## config.mk

```make
export PLATFORM = ihp-sg13g2
export DESIGN_NAME = rvfi_trace_buffer
export DESIGN_NICKNAME = d
export VERILOG_FILES = /design/src/rtl/rvfi_trace_buffer.sv
export SDC_FILE = /design/constraint.sdc
export NUM_CORES = 1
export LEC_CHECK = 0
export ABC_AREA = 1
export BUFFER_PORTS_ARGS = -buffer_cell sg13g2_buf_2
export CAP_MARGIN = 20
export CORE_MARGIN = 35
export CORE_UTILIZATION = 60
export DETAILED_ROUTE_END_ITERATION = 16
export PLACE_DENSITY_LB_ADDON = 0.15
export SLEW_MARGIN = 20
export SYNTH_ARGS = -nofsm -noshare
export SYNTH_HDL_FRONTEND = slang
export SYNTH_SLANG_ARGS = --single-unit
export TNS_END_PERCENT = 20
```

## constraint.sdc

```tcl
create_clock -name clk -period 2.1 [get_ports clk]
set_input_delay 0.42 -clock clk [delete_from_list [all_inputs] [get_ports clk]]
set_output_delay 0.42 -clock clk [all_outputs]
set_load 0.01 [all_outputs]
```

## src/rtl/rvfi_trace_buffer.sv

```systemverilog
// RVFI retire trace FIFO: captures up to NRET retired-instruction packets per cycle, tags each
// with a 64-bit retire order number. Memory fields are included when RVFI_TRACE_MEM_EN is defined.
module rvfi_trace_buffer #(
   parameter int unsigned XLEN  = 32,
   parameter int unsigned DEPTH = 8,
   parameter int unsigned NRET  = 1,
`ifdef RVFI_TRACE_MEM_EN
   localparam int unsigned MEM_W = 3*XLEN + XLEN/4,
`else
   localparam int unsigned MEM_W = 0,
`endif
   localparam int unsigned PKT_W = 38 + 3*XLEN + MEM_W,
   localparam int unsigned AW    = $clog2(DEPTH),
   localparam int unsigned CW    = AW + 1
) (
   input  logic                    clk,
   input  logic                    rst_n,
   input  logic [NRET-1:0]         in_valid,
   input  logic [NRET*PKT_W-1:0]   in_pkt,
   input  logic                    halt,
   input  logic                    flush,
   output logic                    out_valid,
   input  logic                    out_ready,
   output logic [PKT_W-1:0]        out_pkt,
   output logic [63:0]             out_order,
   output logic [CW-1:0]           count,
   output logic                    overflow
);

   localparam int unsigned RDW_LSB  = 2*XLEN;
   localparam int unsigned RDA_LSB  = 3*XLEN;
   localparam int unsigned TRAP_BIT = 3*XLEN + 37;
`ifdef RVFI_TRACE_MEM_EN
   localparam int unsigned WMASK_LSB = 38 + 5*XLEN;
   localparam int unsigned RMASK_LSB = WMASK_LSB + XLEN/8;
`endif

   logic [AW-1:0]    wr_ptr_q, rd_ptr_q;
   logic [CW-1:0]    count_q;
   logic [63:0]      order_q;
   logic             overflow_q;
   logic [PKT_W-1:0] pkt_mem [DEPTH];
   logic [63:0]      ord_mem [DEPTH];

   logic [1:0]       n_valid;
   logic [NRET-1:0]  lane_we;
   logic [AW-1:0]    lane_slot  [NRET];
   logic [63:0]      lane_order [NRET];
   logic [PKT_W-1:0] lane_pkt   [NRET];
   logic [CW-1:0]    free;
   logic             capture, accept, drop, pop;

   always_comb begin
      n_valid = '0;
      for (int k = 0; k < NRET; k++) begin
         // Lanes pack densely: each valid lane takes the next slot and order number.
         lane_slot[k]  = wr_ptr_q + AW'(n_valid);
         lane_order[k] = order_q + 64'(n_valid);
         lane_pkt[k]   = in_pkt[k*PKT_W +: PKT_W];
         if (lane_pkt[k][RDA_LSB +: 5] == 5'd0 || lane_pkt[k][TRAP_BIT]) begin
            lane_pkt[k][RDW_LSB +: XLEN] = '0;
         end
`ifdef RVFI_TRACE_MEM_EN
         if (lane_pkt[k][TRAP_BIT]) begin
            lane_pkt[k][WMASK_LSB +: XLEN/8] = '0;
            lane_pkt[k][RMASK_LSB +: XLEN/8] = '0;
         end
`endif
         if (in_valid[k]) begin
            n_valid = n_valid + 2'd1;
         end
      end
      capture = !halt && !flush;
      // Room is judged on the start-of-cycle count; a same-cycle pop does not help.
      free    = CW'(DEPTH) - count_q;
      accept  = capture && (n_valid != 2'd0) && (CW'(n_valid) <= free);
      drop    = capture && (CW'(n_valid) > free);
      pop     = out_valid && out_ready && !flush;
      lane_we = in_valid & {NRET{accept}};
   end

   always_ff @(posedge clk or negedge rst_n) begin
      if (!rst_n) begin
         wr_ptr_q   <= '0;
         rd_ptr_q   <= '0;
         count_q    <= '0;
         order_q    <= '0;
         overflow_q <= 1'b0;
      end else if (flush) begin
         wr_ptr_q   <= '0;
         rd_ptr_q   <= '0;
         count_q    <= '0;
         overflow_q <= 1'b0;
      end else begin
         if (accept) begin
            wr_ptr_q <= wr_ptr_q + AW'(n_valid);
            order_q  <= order_q + 64'(n_valid);
         end
         if (pop) begin
            rd_ptr_q <= rd_ptr_q + AW'(1);
         end
         count_q <= count_q + (accept ? CW'(n_valid) : CW'(0)) - CW'(pop);
         if (drop) begin
            overflow_q <= 1'b1;
         end
      end
   end

   always_ff @(posedge clk) begin
      for (int k = 0; k < NRET; k++) begin
         if (lane_we[k]) begin
            pkt_mem[lane_slot[k]] <= lane_pkt[k];
            ord_mem[lane_slot[k]] <= lane_order[k];
         end
      end
   end

   assign count     = count_q;
   assign overflow  = overflow_q;
   assign out_valid = (count_q != '0);
   // Storage is not reset, so the head is masked while empty.
   assign out_pkt   = out_valid ? pkt_mem[rd_ptr_q] : '0;
   assign out_order = out_valid ? ord_mem[rd_ptr_q] : '0;

endmodule
```

## ihp-sg13g2_excerpts/config.mk

```make
# From ihp-sg13g2/config.mk (excerpt)
# A value set with ?= is a default, which the design's own settings replace.
export DONT_USE_CELLS += \
sg13g2_lgcp_1 \
sg13g2_sighold \
sg13g2_slgcp_1 \
sg13g2_dfrbp_2
export MIN_ROUTING_LAYER    ?= Metal2
export MAX_ROUTING_LAYER    ?= Metal5
```

## ihp-sg13g2_excerpts/tech.lef

```lef
# From ihp-sg13g2/lef/sg13g2_tech.lef (excerpt)
LAYER Metal2
  TYPE ROUTING ;
  DIRECTION VERTICAL ;
  PITCH 0.48 ;
  WIDTH 0.20 ;
END Metal2
LAYER Metal3
  TYPE ROUTING ;
  DIRECTION HORIZONTAL ;
  PITCH 0.42 ;
  WIDTH 0.20 ;
END Metal3
LAYER Metal4
  TYPE ROUTING ;
  DIRECTION VERTICAL ;
  PITCH 0.48 ;
  WIDTH 0.20 ;
END Metal4
LAYER Metal5
  TYPE ROUTING ;
  DIRECTION HORIZONTAL ;
  PITCH 0.42 ;
  WIDTH 0.20 ;
END Metal5
# From ihp-sg13g2/lef/sg13g2_stdcell.lef (excerpt)
SITE CoreSite
  CLASS CORE ;
  SIZE 0.48 BY 3.78 ;
END CoreSite
```

## ihp-sg13g2_excerpts/setRC.tcl

```tcl
# From ihp-sg13g2/setRC.tcl (excerpt)
# Resistance in kohm and capacitance in pF, per um of wire. Final timing uses extracted values instead.
set_layer_rc -layer Metal2 -resistance 2.53519E-03 -capacitance 1.69121E-04
set_layer_rc -layer Metal3 -resistance 1.54329E-03 -capacitance 1.82832E-04
set_layer_rc -layer Metal4 -resistance 6.31424E-04 -capacitance 1.66454E-04
set_layer_rc -layer Metal5 -resistance 6.84051E-04 -capacitance 8.57431E-05
set_wire_rc -signal -resistance 2.07259E-03 -capacitance 1.73072E-04
set_wire_rc -clock -resistance 2.48603E-03 -capacitance 1.44812E-04
```

## ihp-sg13g2_excerpts/cells.lib

```liberty
/* An excerpt, not the whole library; the values are those that the flow read. Cells: for some kinds
   of gate, the type with the most instances after synthesis of run 1. Some cells of the worst setup
   path after synthesis of run 1 are included. Delay tables are given for some arcs of that path,
   cut to the rows and columns near its slews and loads. Where several tables fit an arc's edges,
   the slowest sets its delay; tables that set no delay on this path are left out. Further tables
   are examples, with their first few index points only. Other cells, attributes and tables are
   omitted. */
/* ihp-sg13g2/lib/sg13g2_stdcell_typ_1p20V_25C.lib */
library (sg13g2_stdcell_typ_1p20V_25C) {
  delay_model : table_lookup;
  capacitive_load_unit (1,pf);
  leakage_power_unit : "1pW";
  time_unit : "1ns";
  voltage_unit : "1V";
  input_threshold_pct_fall : 50;
  input_threshold_pct_rise : 50;
  nom_temperature : 25;
  nom_voltage : 1.2;
  output_threshold_pct_fall : 50;
  output_threshold_pct_rise : 50;
  slew_lower_threshold_pct_fall : 20;
  slew_lower_threshold_pct_rise : 20;
  slew_upper_threshold_pct_fall : 80;
  slew_upper_threshold_pct_rise : 80;
  operating_conditions (sg13g2_stdcell_typ_1p20V_25C) {
    process : 1;
    temperature : 25;
    voltage : 1.2;
  }
  lu_table_template (TIMING_DELAY_7x7ds1) {
    variable_1 : input_net_transition;
    variable_2 : total_output_net_capacitance;
  }
  power_lut_template (passive_POWER_7x1ds1) {
    variable_1 : input_transition_time;
  }
  cell (sg13g2_buf_8) {
    area : 23.5872;
    pin (X) {
      direction : "output";
      function : "A";
      timing () {
        related_pin : "A";
        timing_sense : positive_unate;
        timing_type : combinational;
        cell_fall (TIMING_DELAY_7x7ds1) {
          index_1 ("0.0186, 0.0966, 0.174");
          index_2 ("0.001, 0.1872, 0.312");
          values ( \
            "0.0630408, 0.128584, 0.164302", \
            "0.100198, 0.166951, 0.202729", \
            "0.124937, 0.193854, 0.229647" \
          );
        }
      }
    }
    pin (A) {
      direction : "input";
      capacitance : 0.00856578;
    }
  }
  cell (sg13g2_dfrbpq_1) {
    area : 48.9888;
    cell_leakage_power : 510.516;
    pin (Q) {
      direction : "output";
      function : "IQ";
    }
    pin (CLK) {
      direction : "input";
      capacitance : 0.00276968;
      internal_power () {
        rise_power (passive_POWER_7x1ds1) {
          index_1 ("0.0186, 0.0966");
          values ( \
            "0.0110468, 0.0106605" \
          );
        }
      }
    }
    pin (D) {
      direction : "input";
      capacitance : 0.00141962;
    }
    pin (RESET_B) {
      direction : "input";
      capacitance : 0.00508666;
    }
    ff (IQ,IQN) {
      clear : "RESET_B'";
      clocked_on : "CLK";
      next_state : "D";
    }
  }
  cell (sg13g2_nand2_1) {
    area : 7.2576;
    cell_leakage_power : 81.2456;
    pin (Y) {
      direction : "output";
      function : "!(A*B)";
    }
    pin (A) {
      direction : "input";
      capacitance : 0.00288593;
    }
    pin (B) {
      direction : "input";
      capacitance : 0.00297812;
    }
  }
  cell (sg13g2_nand4_1) {
    area : 10.8864;
    pin (Y) {
      direction : "output";
      function : "!(A*B*C*D)";
      timing () {
        related_pin : "A";
        timing_sense : negative_unate;
        timing_type : combinational;
        cell_fall (TIMING_DELAY_7x7ds1) {
          index_1 ("0.0966, 0.174");
          index_2 ("0.001, 0.0234");
          values ( \
            "0.0832838, 0.269501", \
            "0.101703, 0.302745" \
          );
        }
      }
    }
    pin (A) {
      direction : "input";
      capacitance : 0.00287103;
    }
    pin (B) {
      direction : "input";
      capacitance : 0.00301034;
    }
    pin (C) {
      direction : "input";
      capacitance : 0.00302907;
    }
    pin (D) {
      direction : "input";
      capacitance : 0.00299934;
    }
  }
  cell (sg13g2_nor2_2) {
    area : 10.8864;
    pin (Y) {
      direction : "output";
      function : "!(A+B)";
      timing () {
        related_pin : "B";
        timing_sense : negative_unate;
        timing_type : combinational;
        cell_rise (TIMING_DELAY_7x7ds1) {
          index_1 ("0.0186, 0.0966, 0.174");
          index_2 ("0.001, 0.0234");
          values ( \
            "0.0310609, 0.0993172", \
            "0.0515849, 0.133242", \
            "0.062146, 0.161613" \
          );
        }
      }
    }
    pin (A) {
      direction : "input";
      capacitance : 0.00580332;
    }
    pin (B) {
      direction : "input";
      capacitance : 0.00560432;
    }
  }
  cell (sg13g2_nor3_2) {
    area : 16.3296;
    pin (Y) {
      direction : "output";
      function : "!(A+B+C)";
      timing () {
        related_pin : "A";
        timing_sense : negative_unate;
        timing_type : combinational;
        cell_rise (TIMING_DELAY_7x7ds1) {
          index_1 ("0.0186, 0.0966, 0.174");
          index_2 ("0.001, 0.0468, 0.078");
          values ( \
            "0.0698204, 0.274513, 0.411829", \
            "0.0948904, 0.301871, 0.439684", \
            "0.109775, 0.323608, 0.461461" \
          );
        }
      }
      timing () {
        related_pin : "C";
        timing_sense : negative_unate;
        timing_type : combinational;
        cell_rise (TIMING_DELAY_7x7ds1) {
          index_1 ("0.0186, 0.0966, 0.174");
          index_2 ("0.001, 0.0468");
          values ( \
            "0.0462979, 0.253526", \
            "0.0695274, 0.282839", \
            "0.0837911, 0.313448" \
          );
        }
      }
    }
    pin (A) {
      direction : "input";
      capacitance : 0.00575969;
    }
    pin (B) {
      direction : "input";
      capacitance : 0.0057518;
    }
    pin (C) {
      direction : "input";
      capacitance : 0.00557185;
    }
  }
  cell (sg13g2_o21ai_1) {
    area : 9.072;
    cell_leakage_power : 126.64;
    pin (Y) {
      direction : "output";
      function : "!((A1+A2)*B1)";
    }
    pin (A1) {
      direction : "input";
      capacitance : 0.00337155;
    }
    pin (A2) {
      direction : "input";
      capacitance : 0.0033406;
    }
    pin (B1) {
      direction : "input";
      capacitance : 0.00320963;
    }
  }
  cell (sg13g2_xnor2_1) {
    area : 14.5152;
    pin (Y) {
      direction : "output";
      function : "!(A^B)";
      timing () {
        related_pin : "B";
        timing_sense : positive_unate;
        timing_type : combinational;
        when : "A";
        cell_fall (TIMING_DELAY_7x7ds1) {
          index_1 ("0.0186, 0.0966, 0.174");
          index_2 ("0.001, 0.0234");
          values ( \
            "0.0719399, 0.16319", \
            "0.103958, 0.197621", \
            "0.124748, 0.219568" \
          );
        }
      }
    }
    pin (A) {
      direction : "input";
      capacitance : 0.00562179;
    }
    pin (B) {
      direction : "input";
      capacitance : 0.00508831;
    }
  }
}
```

-- Use of the excerpt's cells after synthesis of run 1
- cells by type (cell type ; number ; total area (µm²)):
    dfrbpq_1 ; 1659 ; 81272.4
    nand2_1 ; 1267 ; 9195.4
    o21ai_1 ; 1145 ; 10387.4
    xnor2_1 ; 51 ; 740.3
    nand4_1 ; 12 ; 130.6
    nor3_2 ; 9 ; 147.0
    buf_8 ; 7 ; 165.1
    nor2_2 ; 5 ; 54.4
    types not in the excerpt (25) ; 4049 ; 36932.2
    total ; 8204 ; 139024.9

-- Slew, load and delay along the worst setup path after synthesis of run 1
Ideal clock, no wire load.
- path kind: input-to-reg
- input arrival: 0.4200 ns
- arcs (cell type ; pins ; transitions ; input slew (ns) ; load capacitance (pF) ; arc delay (ns) ; output arrival (ns)):
    buf_8 ; A to X ; fall to fall ; 0.0000 ; 0.0270 ; 0.0633 ; 0.4833
    nor3_2 ; A to Y ; fall to rise ; 0.0250 ; 0.0062 ; 0.0953 ; 0.5786
    nand4_1 ; C to Y ; rise to fall ; 0.0764 ; 0.0036 ; 0.1188 ; 0.6974
    buf_4 ; A to X ; fall to fall ; 0.0836 ; 0.0152 ; 0.1035 ; 0.8009
    nor3_2 ; C to Y ; fall to rise ; 0.0288 ; 0.0109 ; 0.0945 ; 0.8954
    nand4_1 ; A to Y ; rise to fall ; 0.1086 ; 0.0026 ; 0.0994 ; 0.9948
    buf_2 ; A to X ; fall to fall ; 0.0803 ; 0.0158 ; 0.1100 ; 1.1048
    nor3_2 ; C to Y ; fall to rise ; 0.0388 ; 0.0165 ; 0.1230 ; 1.2277
    nand4_1 ; A to Y ; rise to fall ; 0.1416 ; 0.0036 ; 0.1161 ; 1.3439
    buf_4 ; A to X ; fall to fall ; 0.0954 ; 0.0236 ; 0.1152 ; 1.4590
    nor2_2 ; B to Y ; fall to rise ; 0.0351 ; 0.0197 ; 0.0947 ; 1.5538
    nand2_1 ; A to Y ; rise to fall ; 0.0997 ; 0.0051 ; 0.0741 ; 1.6278
    xnor2_1 ; B to Y ; fall to fall ; 0.0582 ; 0.0014 ; 0.0900 ; 1.7178
- arrival time: 1.7178 ns
- required time: 1.9768 ns
- slack: 0.2590 ns

==> out/qor.yml, run 1 <==
cp_common_cell: "buf_16"
synth_compound_area_share_pct: 13.1
p_clk_share_pct: 30.1
synth_flop_cell: "dfrbpq_1"
cts.clk_slew.worst_paths_ns: 0.03
yosysMostFrequentCell: "dfrbpq_1"
outcome: "complete, but fails checks"
synth-simple-area-share_pct: 20.3
max-cap-violations: 0
antenna_found_initial: 0
utilization_pct: 77.6
ir_drop_mv: 21.6
vias: 65400
wl_per_cell_um: 28.5
clock_latency_ns: 0.44
startpoint_type: "flop"
dr.pass1.iters: 5
failed_checks: "fanout limit"
total_power_mw: 94.7
die_y_um: 551
port_buffers: 343
intPower_mw: 74.8
min_period_over_period_pct: 96.4
synthTopCellsByCount: "1659 x dfrbpq_1, 1267 x nand2_1, 1145 x o21ai_1"
vias_per_cell: 5.98
drt_iter0_markers: 3886
min_path_type: "input pin to asynchronous set/reset pin"
top_layer: "Metal5"
cp_max_fo: 7
combPwrFrac_pct: 19.2
hold_buffers: 0
rsz0062_at_grt: "true"
fmax_mhz: 494
drt_wl_total_mm: 312
worst_pin_slew_ns: 0.484
fp-row-count: 126
slew_viol_final: 0
drc_errors: 0
dieArea_mm2: 0.304
wl_metal2_mm: 164
synth.yosys.seq_area_share_pct: 58.5
syn-mean-instance-area_um2: 16.9
dp_cells: 10600
r2r-start: "count[2]$_DFF_PN0_"
clock_sinks: 1659
synth_comb_area_leader: "simple AND/OR/NAND/NOR gates"
netlist_area_mm2: 0.139
cp_cell_sequence: "buf_2 -> buf_16 -> buf_16 -> buf_16 -> buf_16 -> buf_16 -> nand2b_1 -> nand3_1 -> nand3_1 -> and3_2 -> buf_8"
htreeDepth: 5
core_area_mm2: 0.229
reg2reg_slack_ns: 0.15
p_sw_share_pct: 21.0
area_growth_pct: 27.9
crit_slowest_cell: "dfrbpq_2"
max_slew_margin_pct: 80.7
cp.required_ns: 1.68
hpwl_mm: 231
cts_tree: "done"
finClkSkew_ns: 0.0108
grt_max_degree: 17
holdWs_ns: 0.245
path_class: "flop to primary output"
final_nets: 11100
min_period_ns: 2.02
grt.total_usage_pct: 12.7
cp-startpoint: "rd_ptr_q[0]$_DFFE_PN0P_"
wl_metal3_mm: 134
netlist_instances: 8204
cts_buffer_depth: 4
n_tap_cell: 0
cts_buffers: 257
end_kind: "primary output"
layout.cells.non_filler: 10900
finalHoldViolations: 0
synth_area_leader_cell: "dfrbpq_1"
initial_core_util_pct: 60.7
wl_metal4_mm: 13.6
cp_data_arrival_time_ns: 1.60
tns_ns: 0
yosys_warnings: 1
synthTopCellsByArea: "dfrbpq_1 58%, o21ai_1 7.5%, nand2_1 6.6%"
p_leak_nw: 4610
post-synth-top-area-fraction_pct: 58.5
overflow: 0
drive_gt1_share_pct: 12.7
grt_pass1_vias: 65500
ys_seq_elements: 1659
switching_power_mw: 19.9
dieWidth_um: 551
power_density_mw_per_mm2: 533
cts_root_buf: "buf_16"
ios: 344
gp_congestion: 0.506
grt_pass1_wl_mm: 470
power.share.sequential_pct: 50.8
antenna_left: 0
synthMuxAreaShare_pct: 2.54
synth_xor_area_share_pct: 0.543
critical_path.max_stage_delay_ns: 0.20
drv_fanout: 1
finalSetupViolCount: 0
antennaDiodeCount: 0
netlist-cell-type-count: 33
[power groups by stage]
| stage | clock network, mW | logic, mW | registers (mW) |
|---|---|---|---|
| finish | 28.5 | 18.2 | 48.1 |
| global placement | 0 | 14.4 | 48.3 |
| CTS | 28.5 | 16.8 | 48.1 |
| floorplan | 0 | 8.46 | 48.0 |
| global route | 29.6 | 19.8 | 48.3 |
| detailed placement | 0 | 14.7 | 48.4 |
[per-layer routing]
metal | vias up | global-route usage [%]
Metal1 | 32900 | -
Metal2 | 30400 | 31.4
Metal3 | 2064 | 20.1
Metal4 | 6 | 0.297
Metal5 | - | 0
[layout by cell type, fill, tap and decap left out, types with 8 or more instances in the layout]
cell type,instances
nand4_1,12
a21oi_1,555
mux2_1,195
buf_1,627
nand3_1,739
xnor2_1,51
a22oi_1,237
buf_2,467
dfrbpq_1,1654
buf_16,321
nor3_2,9
a21oi_2,8
nor2_1,367
nand2_1,1264
nor2b_1,39
and3_2,82
inv_1,257
tiehi,1584
nand2b_1,658
buf_4,165
buf_8,298
o21ai_1,1145
nor3_1,24
and3_1,116
[worst paths after layout]
path,end,depth (start not counted)
setup / recovery,out_order[17],11
hold / removal,order_q[38]$_DFFE_PN0P_,1
setup reg to reg,order_q[34]$_DFFE_PN0P_,13
hold reg to reg,order_q[42]$_DFFE_PN0P_,1
max in group asynchronous,order_q[14]$_DFFE_PN0P_,3
min in group clk,overflow$_DFFE_PN0P_,3
[registers in the layout, indices dropped and copies added, names as in the netlist]
| name | cells |
|---|---|
| overflow | 1 |
| count | 4 |
| pkt_mem | 1072 |
| rd_ptr_q | 3 |
| order_q | 64 |
| wr_ptr_q | 3 |
| ord_mem | 512 |
[area by class of cell]
cell class | count | area [µm²]
Tie cell | 1584 | 11500
Multi-Input combinational cell | 5542 | 50800
Timing Repair Buffer | 1604 | 20300
Inverter | 268 | 1500
Sequential cell | 1659 | 81300
Clock buffer | 274 | 12400
Fill cell | 9077 | 51300
[what timing repair did]
action,in CTS,in global routing
hold endpoints to repair,0,0
resized for setup,656,221
setup buffers,13,6
pin swaps,80,122
setup endpoints to repair,198,231
[cells by family after synthesis]
family                 Yosys count
AND/OR/NAND/NOR               3341
multiplexers                   195
AO/OA/AOI/OAI                 1954
buffers and inverters         1002
other                            1
XOR/XNOR                        52
flip-flops                    1659
[through the flow]
stage | area (µm²) | worst slack, ns
floorplan | 151000 | 0.259
detailed placement | 160000 | -0.159
global route | 178000 | -0.147
global placement | 160000 | -0.0569
finish | 178000 | 0.0764
CTS | 176000 | -0.0936
[critical path: cells and delay by family, from the launching register on]
family,cells,cell delay [ns]
buffers and inverters,7,0.59
DFF,1,0.20
and+or+nand+nor,4,0.37
Power figures use the tool's default switching activity.
==> run 2, diff against run 1 <==
ABC_CLOCK_PERIOD_IN_PS = 2100   (was default)
CORE_MARGIN = default   (was 35)
REMOVE_ABC_BUFFERS = 1   (was default)
==> out/qor.yml, run 2 (same netlist as run 1, synthesis figures left out) <==
total_power_mw: 93.5  # -1.3%
end_kind: "primary output"
n_tap_cell: 0  # unchanged
dr.pass1.iters: 8  # +3
finClkSkew_ns: 0.0139  # +0.00306 ns
drt_iter0_markers: 4096  # +5.4%
largest_reg_flops: 1072  # unchanged
p_leak_nw: 4610  # about the same
initial_core_util_pct: 60.7  # unchanged
worst_pin_slew_ns: 0.563  # +0.0788 ns
path_class: "flop to primary output"
ios: 344  # unchanged
die_y_um: 516  # -6.3%
antenna_left: 0  # unchanged
cp_max_fo: 8  # +1
core_area_mm2: 0.229  # unchanged
dp_cells: 10600  # -0.36%
cp_data_arrival_time_ns: 1.74  # +0.14 ns
failed_checks: "fanout limit, setup timing"
overflow: 0  # unchanged
max_slew_margin_pct: 77.5  # -3.1 points
reg2reg_slack_ns: 0.11  # -0.04 ns
vias_per_cell: 5.97  # -0.11%
drive_gt1_share_pct: 12.4  # -0.29 points
grt_use_metal4_pct: 0.536  # +0.24 points
cts.clk_slew.worst_paths_ns: 0.02  # about the same
wl_per_cell_um: 28.0  # -1.8%
grt_max_degree: 17  # unchanged
grt.total_usage_pct: 14.3  # +1.6 points
antenna_found_initial: 0  # unchanged
fp-row-count: 126  # unchanged
gp_congestion: 0.475  # -6.0%
place_ws_ns: -0.309  # -0.150 ns
clock_latency_ns: 0.46  # +0.02 ns
drv_fanout: 1  # unchanged
fillCellCount: 9169  # +1.0%
finalSetupViolCount: 5  # +5
grt_pass1_vias: 64800  # -1.1%
max-cap-violations: 0  # unchanged
finalHoldViolations: 0  # unchanged
hold_buffers: 0  # unchanged
clock_sinks: 1659  # unchanged
grtUsagemetal2_pct: 35.5  # +4.1 points
area_growth_pct: 27.6
ir_drop_mv: 14.4  # -33%
drt_wl_total_mm: 306  # -1.9%
cts_tree: "done"
fin_ws_ns: -0.0595  # -0.136 ns
htreeDepth: 5  # unchanged
cts_buffers: 257  # unchanged
layout.cells.non_filler: 10900  # -0.082%
grt.metal3_usage_pct: 22.2  # +2.1 points
rsz0062_at_grt: "true"
dieArea_mm2: 0.267  # -12%
vias: 65200  # -0.20%
min_path_type: "input pin to flop"
cts_buffer_depth: 4  # unchanged
grt_pass1_wl_mm: 462  # -1.6%
slew_viol_final: 0  # unchanged
layout_commonest_cell: "dfrbpq_1"
cts_root_buf: "buf_16"
port_buffers: 343  # unchanged
outcome: "complete, but fails checks"
min_period_over_period_pct: 103  # +6.5 points
busiest_layer: "Metal2"
min_period_ns: 2.16  # +0.136 ns
startpoint_type: "flop"
cp.required_ns: 1.68  # about the same
power_density_mw_per_mm2: 527  # -1.1%
final_nets: 11000  # -0.081%
dieWidth_um: 516  # -6.3%
layout_common_cells: "1653 x dfrbpq_1, 1584 x tiehi, 1263 x nand2_1"
fmax_mhz: 463  # -6.3%
antennaDiodeCount: 0  # unchanged
drc_errors: 0  # unchanged
hpwl_mm: 224  # -3.2%
[run 2: cell types whose count changed in the layout (fill, tap and decap cells not counted), moves of 6 or more]
cell / before / now
a21oi_2: 8 / 14
buf_2: 467 / 544
buf_8: 298 / 240
and3_1: 116 / 155
a21oi_1: 555 / 549
buf_16: 321 / 341
buf_4: 165 / 123
buf_1: 627 / 621
and3_2: 82 / 43
[run 2: repair_timing]
action / 4_1_cts / 5_1_grt
setup endpoints to repair: 211 / 234
setup buffers: 18 / 31
pin swaps: 68 / 82
resized for setup: 578 / 228
[run 2: cell type report]
type	instances	area (µm²)	area share (%)
multi-input combinational	5542	50800	28.6
sequential	1659	81300	45.8
timing repair buffer	1595	19900	11.2
clock buffer	274	12400	7.00
tie	1584	11500	6.48
inverter	268	1510	0.851
[run 2: path summary, 6_finish.rpt]
check | to | cells after the start | start
worst min register to register | pkt_mem[5][39]$_DFFE_PP_ | 2 | pkt_mem[5][39]$_DFFE_PP_
worst min-delay path | overflow$_DFFE_PN0P_ | 3 | halt
worst max register to register | order_q[63]$_DFFE_PN0P_ | 13 | order_q[12]$_DFFE_PN0P_
min in group asynchronous | order_q[55]$_DFFE_PN0P_ | 1 | rst_n
worst max-delay path | out_order[1] | 9 | rd_ptr_q[0]$_DFFE_PN0P_
max in group asynchronous | order_q[2]$_DFFE_PN0P_ | 3 | rst_n
[run 2: worst max-delay path, cell delays in order, from the launching register on]
cell	delay, ns
dfrbpq_2	0.25
nor2_2	0.12
buf_8	0.15
buf_1	0.12
buf_8	0.09
buf_2	0.11
a22oi_1	0.08
nand3_1	0.05
and3_2	0.20
buf_8	0.10
[run 2: layer usage]
| layer | routed length [µm] | up-vias |
|---|---|---|
| Metal4 | 14400 | 6 |
| Metal5 | 17 | - |
| Metal3 | 129000 | 2056 |
| Metal1 | - | 32900 |
| Metal2 | 162000 | 30300 |
[run 2: metrics by stage]
step	utilization [%]	hold WS (ns)	TNS [ns]	cell area, µm²
6_report	77.5	0.204	-0.121	177000
5_1_grt	77.5	0.0853	-25.18	177000
4_1_cts	76.4	0.0963	-8.02	175000
3_5_place_dp	69.7	0.277	-46.18	160000
3_3_place_gp	69.6	0.273	-45.77	160000
2_1_floorplan	-	0.260	-	145000
[run 2: report_power, final]
part           internal [mW]  switching, mW
clock network           19.0           9.56
registers               47.0           1.09
logic                   7.91           9.01
==> run 3, diff against run 2 <==
RECOVER_POWER = 50   (was default)
==> out/qor.yml, run 3 (same netlist as run 1, synthesis figures left out) <==
dieArea_mm2: 0.267  # unchanged
antennaDiodeCount: 0  # unchanged
largest_reg_flops: 1072  # unchanged
drt_wl_total_mm: 306  # about the same
core_area_mm2: 0.229  # unchanged
dp_cells: 10600  # unchanged
multi_input_area_mm2: 0.0508  # about the same
failed_checks: "fanout limit, setup timing"
layout_common_cells: "1654 x dfrbpq_1, 1584 x tiehi, 1264 x nand2_1"
startpoint_type: "flop"
power_density_mw_per_mm2: 531  # +0.69%
layout.cells.non_filler: 10900  # unchanged
cts.clk_slew.worst_paths_ns: 0.02  # about the same
min_path_type: "input pin to flop"
wl_metal4_mm: 15.1  # +4.5%
vias: 65300  # +0.12%
path_class: "flop to primary output"
cts_buffer_depth: 4  # unchanged
drv_fanout: 1  # unchanged
antenna_found_initial: 0  # unchanged
place_ws_ns: -0.309  # unchanged
antenna_left: 0  # unchanged
min_period_ns: 2.17  # +0.00843 ns
min_period_over_period_pct: 103  # +0.40 points
htreeDepth: 5  # unchanged
max-cap-violations: 0  # unchanged
fillCellCount: 9306  # +1.5%
ios: 344  # unchanged
grt_pass1_wl_mm: 462  # unchanged
n_tap_cell: 0  # unchanged
cp_max_fo: 8  # unchanged
cts_root_buf: "buf_16"
grt.total_usage_pct: 14.3  # unchanged
drt_iter0_markers: 4108  # +0.29%
wl_metal3_mm: 130  # +0.16%
wl_per_cell_um: 28.0  # about the same
final_nets: 11000  # unchanged
gp_congestion: 0.475  # unchanged
cp.required_ns: 1.68  # about the same
die_y_um: 516  # unchanged
worst_pin_slew_ns: 0.572  # +0.00832 ns
max_slew_margin_pct: 77.2  # -0.33 points
seq_area_mm2: 0.0813  # about the same
clock_sinks: 1659  # unchanged
grt_max_degree: 17  # unchanged
vias_per_cell: 5.98  # +0.12%
clock_latency_ns: 0.46  # about the same
layout_commonest_cell: "dfrbpq_1"
dieWidth_um: 516  # unchanged
rsz0062_at_grt: "true"
port_buffers: 343  # unchanged
reg2reg_slack_ns: -0.04  # -0.15 ns
cts_tree: "done"
p_leak_nw: 4640  # +0.67%
drc_errors: 0  # unchanged
finalHoldViolations: 0  # unchanged
initial_core_util_pct: 60.7  # unchanged
overflow: 0  # unchanged
finClkSkew_ns: 0.0141  # +0.000255 ns
finalSetupViolCount: 25  # +20
cp_data_arrival_time_ns: 1.75  # about the same
cts_buffers: 257  # unchanged
wl_metal2_mm: 161  # -0.41%
slew_viol_final: 0  # unchanged
end_kind: "primary output"
area_growth_pct: 26.7
fp-row-count: 126  # unchanged
fmax_mhz: 461  # -0.39%
drive_gt1_share_pct: 11.4  # -0.99 points
grt_pass1_vias: 64800  # unchanged
fin_ws_ns: -0.0679  # -0.00843 ns
outcome: "complete, but fails checks"
hpwl_mm: 224  # unchanged
dr.pass1.iters: 5  # -3
ir_drop_mv: 14.3  # -0.99%
==> run 3: cell count changes in the layout (fill, tap and decap cells not counted), moves of 3 or more <==
cell,previous run,this run
buf_4,123,91
nor3_2,9,4
buf_8,240,187
buf_1,621,720
buf_16,341,338
nor3_1,24,29
buf_2,544,533
==> run 3: repair_timing <==
action / in CTS / in global routing
hold buffers: 0 / 0
endpoints found under the hold margin: 0 / 0
setup buffers: 18 / 31
gates resized for setup: 578 / 228
setup endpoints to repair: 211 / 234
pin swaps: 68 / 82
==> run 3: final timing paths <==
path | endpoint | from | depth (start not counted)
min reg2reg | pkt_mem[5][39]$_DFFE_PP_ | pkt_mem[5][39]$_DFFE_PP_ | 2
max reg2reg | ord_mem[7][61]$_DFFE_PP_ | count[0]$_DFF_PN0_ | 13
min in group asynchronous | order_q[55]$_DFFE_PN0P_ | rst_n | 1
max in group asynchronous | order_q[2]$_DFFE_PN0P_ | rst_n | 3
min | overflow$_DFFE_PN0P_ | halt | 3
max | out_order[1] | rd_ptr_q[0]$_DFFE_PN0P_ | 9
==> run 3: worst max-delay path, stage by stage (launching register included) <==
cell and delay [ns]:
dfrbpq_2 0.25, nor2_2 0.12, buf_8 0.16, buf_1 0.12
buf_8 0.09, buf_2 0.11, a22oi_1 0.08, nand3_1 0.06
and3_2 0.20, buf_8 0.10
==> run 3: final cells by class <==
class                   instances  area share [%]
inverters                     268           0.856
flip-flops and latches       1659            46.1
tie cells                    1584            6.53
repair buffers               1595            10.6
clock buffers                 274            7.05
multi-input cells            5542            28.8
==> run 3: metal layers <==
layer	up-vias	part of all wire (%)	global-route usage [%]
Metal2	30300	53	35.5
Metal4	6	4.9	0.536
Metal1	32900	-	-
Metal3	2112	42	22.2
Metal5	-	0.012	0
==> run 3: power breakdown <==
part / total (mW) / internal [mW] / switching (mW)
Combinational: 16.9 / 7.89 / 9.00
Sequential: 48.1 / 47.0 / 1.09
Clock: 28.5 / 19.0 / 9.56
==> run 3: metrics by stage <==
stage	hold WS [ns]	instance area, µm²	util [%]	TNS, ns	power, mW
CTS	0.0963	175000	76.4	-8.02	92.4
detailed placement	0.277	160000	69.7	-46.18	62.7
global route	0.0853	176000	76.9	-81.65	96.4
finish	0.204	176000	76.9	-0.381	93.5
floorplan	0.260	145000	-	-	56.9
global placement	0.273	160000	69.6	-45.77	62.4
